File: src/rtl/pad_pkg.sv
// pad_pkg: shared FSM states, button indices and latch length for the serial pad scanner.
package pad_pkg;
  typedef enum logic [2:0] {IDLE, LATCH, GAP, PULSE_HI, PULSE_LO} state_t;
  localparam int BTN_A = 0;
  localparam int BTN_B = 1;
  localparam int BTN_SELECT = 2;
  localparam int BTN_START = 3;
  localparam int BTN_UP = 4;
  localparam int BTN_DOWN = 5;
  localparam int BTN_LEFT = 6;
  localparam int BTN_RIGHT = 7;
  localparam int LATCH_TICKS = 2;
endpackage

File: src/rtl/pad_channel.sv
// pad_channel: per-pad shadow register, held/edge outputs and priority code.
// Repeat counters exist only when SERIAL_PAD_AUTO_REPEAT_EN is defined.
module pad_channel #(
  parameter int NUM_BUTTONS = 8,
`ifdef SERIAL_PAD_AUTO_REPEAT_EN
  parameter int REPEAT_DELAY = 8,
  parameter int REPEAT_RATE = 3,
  parameter logic [NUM_BUTTONS-1:0] REPEAT_MASK = 8'hF0,
`endif
  parameter int CODE_W = 4,
  parameter int BW = 3
) (
  input  logic                   clk,
  input  logic                   reset,
  input  logic                   sample,
  input  logic                   done,
  input  logic [BW-1:0]          idx,
  input  logic                   data,
  output logic [NUM_BUTTONS-1:0] buttons,
  output logic [NUM_BUTTONS-1:0] pressed,
  output logic [CODE_W-1:0]      code
);
  logic [NUM_BUTTONS-1:0] shadow, rep;
  logic [CODE_W-1:0] code_n;
  always_comb begin
    code_n = '0;
    for (int k = NUM_BUTTONS - 1; k >= 0; k--) code_n = shadow[k] ? CODE_W'(k + 1) : code_n;
  end
  always_ff @(posedge clk or posedge reset)
    if (reset) begin
      shadow <= '0;
      buttons <= '0;
      pressed <= '0;
      code <= '0;
    end else begin
      if (sample) shadow[idx] <= ~data;
      pressed <= done ? (shadow & ~buttons) | rep : '0;
      if (done) begin
        buttons <= shadow;
        code <= code_n;
      end
    end
`ifdef SERIAL_PAD_AUTO_REPEAT_EN
  localparam int RW = $clog2(REPEAT_DELAY + REPEAT_RATE + 1);
  for (genvar k = 0; k < NUM_BUTTONS; k++) begin : g_rep
    if (REPEAT_MASK[k]) begin : g_on
      logic [RW-1:0] cnt;
      // cnt holds frames already held before the current one
      always_ff @(posedge clk or posedge reset)
        if (reset) cnt <= '0;
        else if (done) cnt <= !shadow[k] ? '0 : cnt == RW'(REPEAT_DELAY + REPEAT_RATE) ? RW'(REPEAT_DELAY + 1) : cnt + 1'b1;
      assign rep[k] = shadow[k] && (cnt == RW'(REPEAT_DELAY) || cnt == RW'(REPEAT_DELAY + REPEAT_RATE));
    end else begin : g_off
      assign rep[k] = 1'b0;
    end
  end
`else
  assign rep = '0;
`endif
endmodule

File: src/rtl/serial_pad_scanner.sv
// serial_pad_scanner: tick divider and latch/pulse FSM polling NUM_PADS serial gamepads in parallel.
// Define SERIAL_PAD_AUTO_REPEAT_EN to add auto-repeat pulses on pressed.
module serial_pad_scanner
  import pad_pkg::*;
#(
  parameter int CLK_DIV = 4,
  parameter int NUM_BUTTONS = 8,
  parameter int NUM_PADS = 2,
  parameter int POLL_TICKS = 10,
`ifdef SERIAL_PAD_AUTO_REPEAT_EN
  parameter int REPEAT_DELAY = 8,
  parameter int REPEAT_RATE = 3,
  parameter logic [NUM_BUTTONS-1:0] REPEAT_MASK = 8'hF0,
`endif
  localparam int CODE_W = $clog2(NUM_BUTTONS + 1)
) (
  input  logic                            clk,
  input  logic                            reset,
  input  logic                            enable,
  input  logic [NUM_PADS-1:0]             pad_data,
  output logic                            pad_latch,
  output logic                            pad_pulse,
  output logic [NUM_PADS*NUM_BUTTONS-1:0] buttons,
  output logic [NUM_PADS*NUM_BUTTONS-1:0] pressed,
  output logic [NUM_PADS*CODE_W-1:0]      button_code,
  output logic                            frame_valid,
  output logic                            tick
);
  localparam int DW = $clog2(CLK_DIV);
  localparam int PW = $clog2(POLL_TICKS + 1);
  localparam int LW = $clog2(LATCH_TICKS);
  localparam int BW = $clog2(NUM_BUTTONS);
  state_t state, state_n;
  logic [DW-1:0] tick_cnt;
  logic [PW-1:0] idle_cnt;
  logic [LW-1:0] latch_cnt;
  logic [BW-1:0] bit_idx;
  logic sample, last, done;
  assign tick = tick_cnt == DW'(CLK_DIV - 1);
  assign last = sample && bit_idx == BW'(NUM_BUTTONS - 1);
  always_comb begin
    state_n = state;
    sample = 1'b0;
    if (tick)
      case (state)
        IDLE: state_n = idle_cnt == PW'(POLL_TICKS - 1) && enable ? LATCH : IDLE;
        LATCH: state_n = latch_cnt == LW'(LATCH_TICKS - 1) ? GAP : LATCH;
        GAP: begin
          state_n = PULSE_HI;
          sample = 1'b1;
        end
        PULSE_HI: state_n = PULSE_LO;
        PULSE_LO: begin
          state_n = bit_idx == BW'(NUM_BUTTONS - 1) ? IDLE : PULSE_HI;
          sample = 1'b1;
        end
        default: state_n = IDLE;
      endcase
  end
  // strobes are registered from the next state so the pins never glitch
  always_ff @(posedge clk or posedge reset)
    if (reset) begin
      state <= IDLE;
      tick_cnt <= '0;
      idle_cnt <= '0;
      latch_cnt <= '0;
      bit_idx <= '0;
      done <= 1'b0;
      frame_valid <= 1'b0;
      pad_latch <= 1'b0;
      pad_pulse <= 1'b0;
    end else begin
      tick_cnt <= tick ? '0 : tick_cnt + 1'b1;
      done <= last;
      frame_valid <= done;
      bit_idx <= last ? '0 : sample ? bit_idx + 1'b1 : bit_idx;
      if (tick) begin
        state <= state_n;
        idle_cnt <= state != IDLE ? '0 : idle_cnt == PW'(POLL_TICKS - 1) ? idle_cnt : idle_cnt + 1'b1;
        latch_cnt <= state == LATCH ? latch_cnt + 1'b1 : '0;
        pad_latch <= state_n == LATCH;
        pad_pulse <= state_n == PULSE_HI;
      end
    end
  for (genvar p = 0; p < NUM_PADS; p++) begin : g_pad
    pad_channel #(
`ifdef SERIAL_PAD_AUTO_REPEAT_EN
      .REPEAT_DELAY(REPEAT_DELAY),
      .REPEAT_RATE(REPEAT_RATE),
      .REPEAT_MASK(REPEAT_MASK),
`endif
      .NUM_BUTTONS(NUM_BUTTONS),
      .CODE_W(CODE_W),
      .BW(BW)
    ) u_ch (
      .clk(clk),
      .reset(reset),
      .sample(sample),
      .done(done),
      .idx(bit_idx),
      .data(pad_data[p]),
      .buttons(buttons[p*NUM_BUTTONS +: NUM_BUTTONS]),
      .pressed(pressed[p*NUM_BUTTONS +: NUM_BUTTONS]),
      .code(button_code[p*CODE_W +: CODE_W])
    );
  end
endmodule
File: config.mk
export PLATFORM = asap7
export DESIGN_NAME = serial_pad_scanner
export DESIGN_NICKNAME = d
export VERILOG_FILES = /design/src/rtl/pad_pkg.sv /design/src/rtl/pad_channel.sv /design/src/rtl/serial_pad_scanner.sv
export SDC_FILE = /design/constraint.sdc
export NUM_CORES = 1
export LEC_CHECK = 0
export BUFFER_PORTS_ARGS = -buffer_cell BUFx2_ASAP7_75t_R
export CORE_MARGIN = 1
export CORE_UTILIZATION = 44
export CORNER = TC
export DETAILED_ROUTE_END_ITERATION = 6
export PLACE_DENSITY = 0.68
export SYNTH_ARGS = -nofsm -noshare
export SYNTH_HDL_FRONTEND = slang
export SYNTH_SLANG_ARGS = --single-unit
File: constraint.sdc
# times in ps, capacitances in fF
create_clock -name clk -period 265 [get_ports clk]
set_clock_uncertainty 15 [all_clocks]
set_input_delay 26.5 -clock clk [delete_from_list [all_inputs] [get_ports clk]]
set_output_delay 26.5 -clock clk [all_outputs]
set_load 3 [all_outputs]
### Word level (Yosys, flattened, before mapping)

Cells that the tools add are included.

| storage, ports and cells | value |
|---|---|
| logic and storage cells | 82 |
| flip-flop bits (word level) | 73 |
| input bits | 5 |
| output and inout bits | 44 |

| cells by class | value |
|---|---|
| $lt $le $gt $ge | 2 |
| $add $sub $neg | 4 |
| reduce and logical (&&, ||, !) cells | 8 |
| eq/ne operators | 10 |
| multiplexer cells | 35 |
| bitwise operators | 6 |

Operator list:

| kind | number |
|---|---|
| 4-bit two-way mux | 18 |
| 8-bit bitwise AND | 2 |
| 8-bit bitwise mux | 2 |
| 8-bit two-way mux | 2 |
| 8-bit NOT | 2 |
| 3-bit one-hot mux with 5 select lines | 1 |
| 3-bit by 2-bit equality test with 1-bit output, second input constant | 3 |
| 3-bit two-way mux | 3 |
| 3-bit by 1-bit equality test with 1-bit output, second input constant | 2 |
| 3-bit equality test, second input constant | 2 |
| 2-bit two-way mux | 3 |
| 1-bit two-way mux | 5 |
| 4-bit by 1-bit adder with 4-bit output, second input constant | 1 |
| 4-bit equality test, second input constant | 1 |
| 3-bit by 4-bit less-than comparator with 1-bit output, second input constant | 1 |
| 3-bit by 1-bit adder with 3-bit output, second input constant | 1 |
| 1-bit demux with 3-bit select | 1 |
| 3-bit by 1-bit greater-or-equal comparator with 1-bit output, second input constant | 1 |
| 1-bit logical AND | 3 |
| 3-bit zero test | 1 |
| 3-bit nonzero test | 1 |
| 2-bit by 1-bit adder with 2-bit output, second input constant | 1 |
| 2-bit equality test, second input constant | 1 |
| 2-bit inequality test, second input constant | 1 |
| other kinds (5) | 6 |

### Depth between registers and ports, before layout

Gate-level depths: netlist (run 1).

| depth | value |
|---|---|
| word-level depth | 8 |
| depth in mapped cells | 7 |
| depth with buffers taken out | 6 |

### By module

From an unflattened synthesis (run 1), not the netlist that was laid out.

| second synthesis, totals | value |
|---|---|
| cells, all modules | 346 |
| area, all modules | 50.855 sq um |

Modules (own cells, without submodules):

| module | instances | area an instance (sq um) | cells each | sequential area each (sq um) |
|---|---|---|---|---|
| pad_channel | 2 | 19.041 | 132 | 10.614 |
| serial_pad_scanner | 1 | 12.772 | 82 | 6.444 |

### Worst setup path before layout (run 1)

OpenSTA, ideal clock, no wires.

| timing | value |
|---|---|
| kind | reg2reg |
| start point | register state[1] |
| end point | register g_pad[0].u_ch.shadow[1] |
| setup time | 25.0 ps |
| cell stages (with the launch flop) | 7 |
| required time | 225.0 ps |
| setup slack | -4.5 ps |
| data arrival time | 229.4 ps |
| buffers on the path | 1 |
| period minus slack after synthesis | 269.5 ps |
| path through | DFFASRHQNx1 XOR2x1 AND4x1 BUFx6f INVx3 OR3x1 AOI21x1 |

| on the way | value |
|---|---|
| longest elaborated chain between the ends | 4 |
| elaborated cells on any way between the ends | 5 |
| classes of those cells | 2 x eq/ne; 2 x mux; 1 x reduce/logical |

RTL lines:

| what | line | RTL |
|---|---|---|
| from (decl) | serial_pad_scanner.sv:33 | `state_t state, state_n;` |
| from (signal assigned) | serial_pad_scanner.sv:78 | `state <= state_n;` |
| 3-bit equality test / 3-bit by 2-bit equality test with 1-bit output (equally long branches) | serial_pad_scanner.sv:45 | `case (state)` |
| 2-bit OR reduction (no line) (*) | - |  |
| 1-bit two-way mux (*) | serial_pad_scanner.sv:45 |  |
| 1-bit two-way mux (*) | serial_pad_scanner.sv:44 | `if (tick)` |
| to (signal, indexed assignment) | pad_channel.sv:36 | `if (sample) shadow[idx] <= ~data;` |
| to (decl) | pad_channel.sv:23 | `logic [NUM_BUTTONS-1:0] shadow, rep;` |

Every way passes the cells marked *; elsewhere a longest branch is shown, timed or not.
A chain may end at the register's enable or synchronous reset.

### Final worst setup path (run 1)

| timing | value |
|---|---|
| start point | register tick_cnt[0] |
| end point | register g_pad[1].u_ch.shadow[1] |

| on the way | value |
|---|---|
| longest elaborated chain between the ends | 2 |

RTL lines:

| what | line | RTL |
|---|---|---|
| from (decl) | serial_pad_scanner.sv:34 | `logic [DW-1:0] tick_cnt;` |
| from (signal assigned) | serial_pad_scanner.sv:73 | `tick_cnt <= tick ? '0 : tick_cnt + 1'b1;` |
| 2-bit equality test | serial_pad_scanner.sv:39 | `assign tick = tick_cnt == DW'(CLK_DIV - 1);` |
| 1-bit two-way mux | serial_pad_scanner.sv:44 |  |
| to (signal, indexed assignment) | pad_channel.sv:36 |  |
| to (decl) | pad_channel.sv:23 |  |

Every way passes these cells.

==> results of run 1 <==
worst max-delay path by stage:
stage	from	end	slack, ps	cells after the start
after floorplan	state[1]	g_pad[0].u_ch.shadow[5]	-2	6
after global placement	tick_cnt[1]	g_pad[0].u_ch.shadow[4]	9	6
after detailed placement	tick_cnt[1]	g_pad[0].u_ch.shadow[4]	6	6
after CTS	tick_cnt[1]	tick	0.2	4
after global routing	tick_cnt[0]	tick	-2	4
final	tick_cnt[0]	g_pad[1].u_ch.shadow[1]	4	6
routing by layer:
metal | share of wire | routed length [um] | GRT usage | up-vias
M1 | - | - | - | 1244
M2 | 0.38 | 302 | 0.147 | 1782
M3 | 0.49 | 397 | 0.133 | 134
M4 | 0.083 | 67 | 0.0211 | 34
M5 | 0.046 | 37 | 0.0337 | 0
M6 | 0 | 0 | 0 | 0
M7 | 0 | 0 | 0 | -
final cells by class:
type	instances	area [um2]
clock buffer	13	1.31
fill	591	46.9
inverter	78	3.56
tap	76	2.22
tie	73	3.19
multi-input combinational	158	16.1
sequential	73	27.7
clock inverter	3	0.248
timing repair buffer	78	6.27
cells in the final DEF, fill, tap and decap left out, types with 6 or more instances in the layout:
cell type	count
AND3x1	32
AND4x1	7
AND4x2	7
AO21x1	6
AOI21x1	23
BUFx2	68
BUFx3	17
DFFASRHQNx1	73
INVx1	74
NAND2x1	24
OA21x2	25
OR3x1	10
TIEHIx1	73
where the power goes:
group          switching [mW]  internal (mW)
logic                  0.0188        0.00695
clock network           0.114         0.0871
registers             0.00288          0.201
total                   0.136          0.295
metrics by stage:
stage,TNS [ps],setup WS [ps],util,area [um2]
5_1_grt,-2.15,-1.72,0.564,60.6
4_1_cts,0,0.151,0.562,60.4
2_1_floorplan,-11.9,-2.20,-,51.7
3_3_place_gp,0,9.00,0.538,57.8
3_5_place_dp,0,5.59,0.538,57.8
6_report,0,3.52,0.564,60.6
worst max-delay path, cell delays in order (launching register included):
cell and delay (ps):
DFFASRHQNx1 70, OR2x6 34, INVx6 9, AND4x1 48
BUFx3 30, AND4x2 37, AOI21x1 10
kinds of logic (layout without fill, tap and decap cells):
logic type,count (synthesis),count (layout),share of synthesized area
AO/OA/AOI/OAI,63,63,0.141
XOR/XNOR,5,5,0.0168
buffers and inverters,91,172,0.0978
flip-flops,73,73,0.570
other,1,73,0.000900
AND/OR/NAND/NOR,90,90,0.173
sequential cells by signal, summed over array words and instances (netlist names):
signal,flops
bit_idx,3
done,1
frame_valid,1
g_pad.u_ch.buttons,16
g_pad.u_ch.code,8
g_pad.u_ch.pressed,16
g_pad.u_ch.shadow,16
idle_cnt,4
latch_cnt,1
pad_latch,1
pad_pulse,1
state,3
tick_cnt,2
repair_timing:
item | CTS | global route
gates resized for setup | 4 | 3
hold endpoints to repair | 90 | 1
setup buffers | 2 | 0
pin swaps | 1 | 1
endpoints found under the setup margin | 1 | 7
hold buffers | 10 | 1
==> reports/summary.txt, run 1 <==
# H-tree levels - 3
Largest net degree at the start of global routing - 49
Worst Hold Depth - 5
Synth top area cells - DFFASRHQNx1 (57%), INVx1 (6.8%), AND3x1 (5.8%)
Global-route wire length before repair - 1340 um
Total grt overflow - 0
Hold path endpoint - g_pad[0].u_ch.shadow[7]
Worst R2R Setup Slack - 4 ps
Antenna viol nets, final - 0
Layout net count - 476
Critical R2R Launch - tick_cnt[0]
Die height - 12.5 um
Crit path arrival time - 304 ps
Gr usage total - 0.0676
Sequential share of the synthesized area - 0.570
Clk sinks - 73
P per Cell Area - 7110 nW/um2
Seq cells post-synth - 73
Routed wire per std cell - 1.46 um
Iteration-0 DRC Markers - 125
Via count - 3194
FF-to-FF End - g_pad[1].u_ch.shadow[1]
I/O pin count - 49
Die W - 12.5 um
CP Data Required Time - 308 ps
Slew Viols, Final - 0
1st-pass router iterations - 3
Fraction of registers with async set/reset - 1.00
CTS tree - done
CP Capture Type - flip-flop
Clk Latency, worst-skew pair - 65 ps
Class of the worst hold path - in2reg
Worst-Margin Slew - 123 ps
Dpl hpwl - 591 um
Std-Cell Rows - 38
Share of post-route cells with drive strength above 1 - 0.300
RSZ-0062 raised after global routing - yes
# placed instances - 523
Synth top area share - 0.570
Critical Path Source Type - flip-flop
Final setup vio count - 0
Vias in the first global route - 3004
Synth Instances - 323
Worst VDD drop - 2.57 mV
Die ar. - 156 um2
FMAX - 3820 MHz
Synth Flop Type - DFFASRHQNx1
Finished Layout Cells - 552
Mean Syn Cell Area - 0.150 um2
Vias/cell - 5.79
Slew HR - 0.617
Final hold violations - 0
Placer Congestion - 0.512
Max Fanout on Critical Path - 4
WHS - 16.2 ps
Tmin final - 261 ps
Starting Density - 0.452
Clk buf depth - 2
Hold Startpoint - pad_data[0]
Synth warn - 1
Leakage - 47.9 nW
DR DRC count - 0
Layout area overhead - 24.7%
N_diodes - 0
Synth unique cells - 30
Largest area contributor in the netlist - DFFASRHQNx1
R2R depth - 6
CTS Buf Count - 9
Crit Path Category - reg2reg
Most common cell in the netlist - INVx1
Reg clk slew, reported paths - 37 ps
Synth top cells by count - INVx1 (75), DFFASRHQNx1 (73), AND3x1 (32)
Max cap viols - 0
Total Power - 431 uW
Final wirelength - 805 um
Root buffer cell - BUFx2
Status - finished clean
Cell Area, Synth - 48.6 um2
Core Region - 107 um2
Fin crit share - 0.987
PortBufs - 48
Note: power is estimated with default switching activity, not from simulation.
==> inputs of run 2 (changes only) <==
--- a/config.mk
+++ b/config.mk
@@ -6,11 +6,13 @@
 export NUM_CORES = 1
 export LEC_CHECK = 0
 export BUFFER_PORTS_ARGS = -buffer_cell BUFx2_ASAP7_75t_R
+export CORE_ASPECT_RATIO = 0.5
 export CORE_MARGIN = 1
 export CORE_UTILIZATION = 44
 export CORNER = TC
 export DETAILED_ROUTE_END_ITERATION = 6
 export PLACE_DENSITY = 0.68
+export RECOVER_POWER = 50
 export SYNTH_ARGS = -nofsm -noshare
 export SYNTH_HDL_FRONTEND = slang
 export SYNTH_SLANG_ARGS = --single-unit
==> run 2 against run 1 <==
  * Flip-flop and latch count unchanged
  * First-iteration DRC count fell by 43%
  * Core utilization is 1.3 points lower
  * Non-clock buffer count shrank 5
  * Largest cell class unchanged
==> reports/summary.txt, run 2 (synthesized netlist as in run 1, its figures left out) <==
Crit Path Category - reg2out
Global-route wire length before repair - 1380 um
GR Layer Usage M2 - 0.157
Std-Cell Rows - 27
N_diodes - 0
Critical path destination - tick
Worst VDD drop - 2.59 mV
M4 Use GR - 0.0335
Class of the worst hold path - in2reg
Sw frac - 0.299
Clk Latency, worst-skew pair - 64 ps
Antenna viol nets, final - 0
Leakage - 46.8 nW
1st-pass router iterations - 4
Worst-Margin Slew - 206 ps
Top Registers - g_pad.u_ch.buttons x16, g_pad.u_ch.pressed x16, g_pad.u_ch.shadow x16
PortBufs - 48
Comb pwr share - 0.054
Placer Congestion - 0.530
Vias/cell - 6.17
Final setup vio count - 0
Critical R2R Launch - tick_cnt[1]
# H-tree levels - 3
CTS tree - done
Most common cell after layout, fill and taps aside - INVx1
P_sw - 136 uW
Final hold violations - 0
Core Region - 108 um2
P per Cell Area - 7630 nW/um2
Via count - 3235
Slew Viols, Final - 0
Max Fanout on Critical Path - 8
I/O pin count - 49
M3 WL post-DR - 387 um
Starting Density - 0.450
Total internal power - 318 uW
Vias in the first global route - 2930
Die height - 9.43 um
Fin crit share - 0.967
M4 wire length - 90 um
Final core utilization - 0.551
Die W - 16.9 um
CP Capture Type - output pin
Clk buf depth - 2
Status - finished clean
Reg clk slew, reported paths - 24 ps
DR DRC count - 0
Tmin final - 256 ps
Clock Power Share - 0.495
Max cap viols - 0
Root buffer cell - BUFx4
Dpl ws - 9.62 ps
Share of post-route cells with drive strength above 1 - 0.287
Worst setup path startpoint - tick_cnt[1]
Dpl hpwl - 608 um
RSZ-0062 raised after global routing - no
Gr usage total - 0.0687
CTS Buf Count - 9
Worst R2R Setup Slack - 10 ps
Largest net degree at the start of global routing - 39
Sequential share of power - 0.451
FF-to-FF End - g_pad[0].u_ch.shadow[1]
Layout net count - 471
Clk sinks - 73
Slew HR - 0.355
WL M2 - 326 um
Routed wire per std cell - 1.58 um
Final wirelength - 829 um
Total grt overflow - 0
Iteration-0 DRC Markers - 71
Layout area overhead - 22.4%
GRT busiest layer - M2
M3 layer usage reported by global route - 0.126
Crit path arrival time - 215 ps
Die ar. - 159 um2
Setup slack after layout - 8.63 ps
R2R depth - 6
Most frequent cells in the layout - INVx1 (75), DFFASRHQNx1 (73), TIEHIx1 (73)
Fillers - 608
Critical Path Source Type - flip-flop
CP Data Required Time - 224 ps
FMAX - 3900 MHz
[run 2: layout make-up]
cell class	count	area [um2]	share of cell area
Tap cell	54	1.57	0.0265
Clock buffer	12	1.50	0.0253
Sequential cell	73	27.7	0.465
Clock inverter	3	0.262	0.00441
Inverter	78	3.54	0.0596
Tie cell	73	3.19	0.0537
Multi-Input combinational cell	158	16.1	0.271
Timing Repair Buffer	73	5.60	0.0942
[run 2: repair_timing]
action                                 CTS  global route
hold buffers                             7             0
endpoints found under the hold margin   35             0
setup buffers                            1             0
pin swaps                                0             1
gates resized for setup                  1             3
setup endpoints to repair                1             1
[run 2: per-layer routing]
layer  up-vias  part of all wire
M1        1233                 -
M2        1776              0.39
M3         189              0.47
M4          37              0.11
M5           0             0.028
M6           0                 0
M7           -                 0
[run 2: power by group through the flow]
stage | registers [mW] | logic (mW) | clock network [mW]
floorplan | 0.211 | 0.0195 | 0
global placement | 0.211 | 0.0234 | 0
finish | 0.205 | 0.0246 | 0.225
global route | 0.205 | 0.0268 | 0.238
CTS | 0.205 | 0.0253 | 0.228
detailed placement | 0.211 | 0.0235 | 0
[run 2: worst min-delay path by stage]
stage | start | to | slack (ps) | depth (start not counted)
after global routing | pad_data[1] | g_pad[1].u_ch.shadow[6] | 5 | 4
after detailed placement | reset | g_pad[0].u_ch.shadow[0] | 40 | 2
final | pad_data[1] | g_pad[1].u_ch.shadow[6] | 6 | 4
after global placement | reset | g_pad[0].u_ch.shadow[0] | 40 | 2
after floorplan | tick_cnt[0] | tick_cnt[0] | 35 | 0
after CTS | reset | g_pad[0].u_ch.buttons[3] | 3 | 4
[run 2: stage by stage]
step           power, mW  instances  cell area [um2]  hold WS [ps]  TNS (ps)
6_report           0.454        524             59.5          5.63         0
5_1_grt            0.470        524             59.5          4.63         0
3_5_place_dp       0.235        501             57.2          40.1         0
4_1_cts            0.458        524             59.6          3.22         0
3_3_place_gp       0.235        501             57.2          39.7         0
2_1_floorplan      0.230        395             51.7          35.1     -11.9
[run 2: critical path, stage by stage (launching register included)]
cell	delay, ps
DFFASRHQNx1	66
OR2x6	34
INVx6	8
BUFx4f	21
BUFx6f	20
==> inputs of run 3 (changes only) <==
--- a/config.mk
+++ b/config.mk
@@ -11,8 +11,8 @@
 export CORE_UTILIZATION = 44
 export CORNER = TC
 export DETAILED_ROUTE_END_ITERATION = 6
-export PLACE_DENSITY = 0.68
-export RECOVER_POWER = 50
+export PLACE_DENSITY = 0.69
+export RECOVER_POWER = 25
 export SYNTH_ARGS = -nofsm -noshare
 export SYNTH_HDL_FRONTEND = slang
 export SYNTH_SLANG_ARGS = --single-unit
==> run 3 against run 2 <==
  * Clock power decreased by 12%
  * Critical path type unchanged
  * Critical endpoint unchanged
  * Flip-flop and latch count unchanged
  * Cell area decreased by 0.44%
  * Largest power group is now sequential cells
==> reports/summary.txt, run 3 (synthesized netlist as in run 1, its figures left out) <==
Status - finished clean
Worst Path Buf+Inv - 3
P per Cell Area - 7230 nW/um2
Top delay family on crit path - flip-flops
RSZ-0062 raised after global routing - no
# H-tree levels - 3
Slew Viols, Final - 0
Share of post-route cells with drive strength above 1 - 0.288
Dpl ws - 5.31 ps
1st-pass router iterations - 2
Vias/cell - 6.15
Top Registers - g_pad.u_ch.buttons x16, g_pad.u_ch.pressed x16, g_pad.u_ch.shadow x16
Max cap viols - 0
Total grt overflow - 0
Crit Path Category - reg2out
Leakage - 46.5 nW
Clock Power Share - 0.465
Sequential share of power - 0.478
Clk Latency, worst-skew pair - 62 ps
Seq. cell area - 27.7 um2
Multi-input logic area - 16.1 um2
Placed Area - 57.1 um2
Final setup vio count - 0
Clk buf depth - 2
Total Power - 428 uW
Total internal power - 292 uW
Most common cell after layout, fill and taps aside - INVx1
DR DRC count - 0
Final hold violations - 0
Crit path arrival time - 216 ps
CP Data Required Time - 224 ps
Fin crit share - 0.971
Antenna viol nets, final - 0
Die height - 9.43 um
Core Region - 108 um2
P_sw - 136 uW
Placer Congestion - 0.529
Design Area, Final - 59.2 um2
M3 WL post-DR - 377 um
Tmin final - 257 ps
Via count - 3214
Crit-path cells - OR2x6 > INVx6 > BUFx4f > BUFx6f
Slowest cell on the critical path - DFFASRHQNx1
Hold Startpoint - enable
CP Capture Type - output pin
Critical Path Source Type - flip-flop
Worst setup path startpoint - tick_cnt[1]
FMAX - 3880 MHz
M4 wire length - 84 um
Largest net degree at the start of global routing - 39
Slew HR - 0.310
Dpl hpwl - 605 um
Setup slack after layout - 7.55 ps
Comb pwr share - 0.057
Final core utilization - 0.549
N_diodes - 0
Clk sinks - 73
Most frequent cells in the layout - INVx1 (75), DFFASRHQNx1 (73), TIEHIx1 (73)
Starting Density - 0.450
Iteration-0 DRC Markers - 54
CTS tree - done
Class of the worst hold path - in2reg
Sw frac - 0.317
Fillers - 607
Gr usage total - 0.0661
Die W - 16.9 um
Root buffer cell - BUFx4
I/O pin count - 49
Global-route wire length before repair - 1340 um
CP max stage delay - 66 ps
Layout area overhead - 21.8%
PortBufs - 48
Max Fanout on Critical Path - 8
CTS Buf Count - 9
Critical R2R Launch - tick_cnt[1]
Routed wire per std cell - 1.54 um
Worst-Margin Slew - 221 ps
Layout net count - 470
WL M2 - 319 um
Reg clk slew, reported paths - 23 ps
Final wirelength - 805 um
Std-Cell Rows - 27
Worst VDD drop - 2.36 mV
Vias in the first global route - 2925
Die ar. - 159 um2
==> run 3: tightest hold or removal path, cell delays in order <==
cell     delay (ps)
BUFx2            15
BUFx2            17
AND4x2           18
AOI21x1          14
OAI21x1           9
==> run 3: timing repair <==
item,CTS,global route
endpoints found under the hold margin,37,0
endpoints found under the setup margin,1,3
resized for setup,1,4
pin swaps,0,1
hold buffers,7,0
setup buffers,1,0
==> run 3: per-stage QoR <==
step | setup TNS, ps | std cells | hold WS, ps
finish | 0 | 523 | 6.05
global route | 0 | 523 | 4.73
CTS | 0 | 523 | 2.35
detailed placement | 0 | 500 | 39.7
global placement | 0 | 500 | 40.4
floorplan | -11.9 | 395 | 35.1
==> run 3: path summary, 6_finish.rpt <==
check,to,slack [ps],cells after the start
max,tick,8,4
min,pad_latch,6,5
max reg2reg,g_pad[1].u_ch.shadow[1],9,6
min reg2reg,g_pad[0].u_ch.code[0],42,1
max in group asynchronous,g_pad[1].u_ch.code[2],67,5
min in group asynchronous,g_pad[0].u_ch.buttons[3],30,4
==> run 3: cell type report <==
cell class              count  share of cell area
flip-flops and latches     73               0.467
multi-input cells         158               0.272
repair buffers             72              0.0941
inverters                  78              0.0599
tie cells                  73              0.0539
well taps                  54              0.0266
clock buffers              11              0.0197
clock inverters             4             0.00591
==> run 3: per-layer routing <==
metal  track usage  up-vias  share of wire
M6               0        0              0
M3           0.123      189           0.47
M4          0.0283       32           0.10
M2           0.154     1761           0.40
M7               0        -              0
M5          0.0195        0          0.030
M1               -     1232              -
==> run 3: power by group through the flow <==
stage	Clock (mW)	Combinational (mW)	Sequential, mW
2_1_floorplan	0	0.0195	0.211
3_3_place_gp	0	0.0232	0.211
3_5_place_dp	0	0.0234	0.211
4_1_cts	0.201	0.0251	0.205
5_1_grt	0.213	0.0266	0.205
6_report	0.199	0.0245	0.205
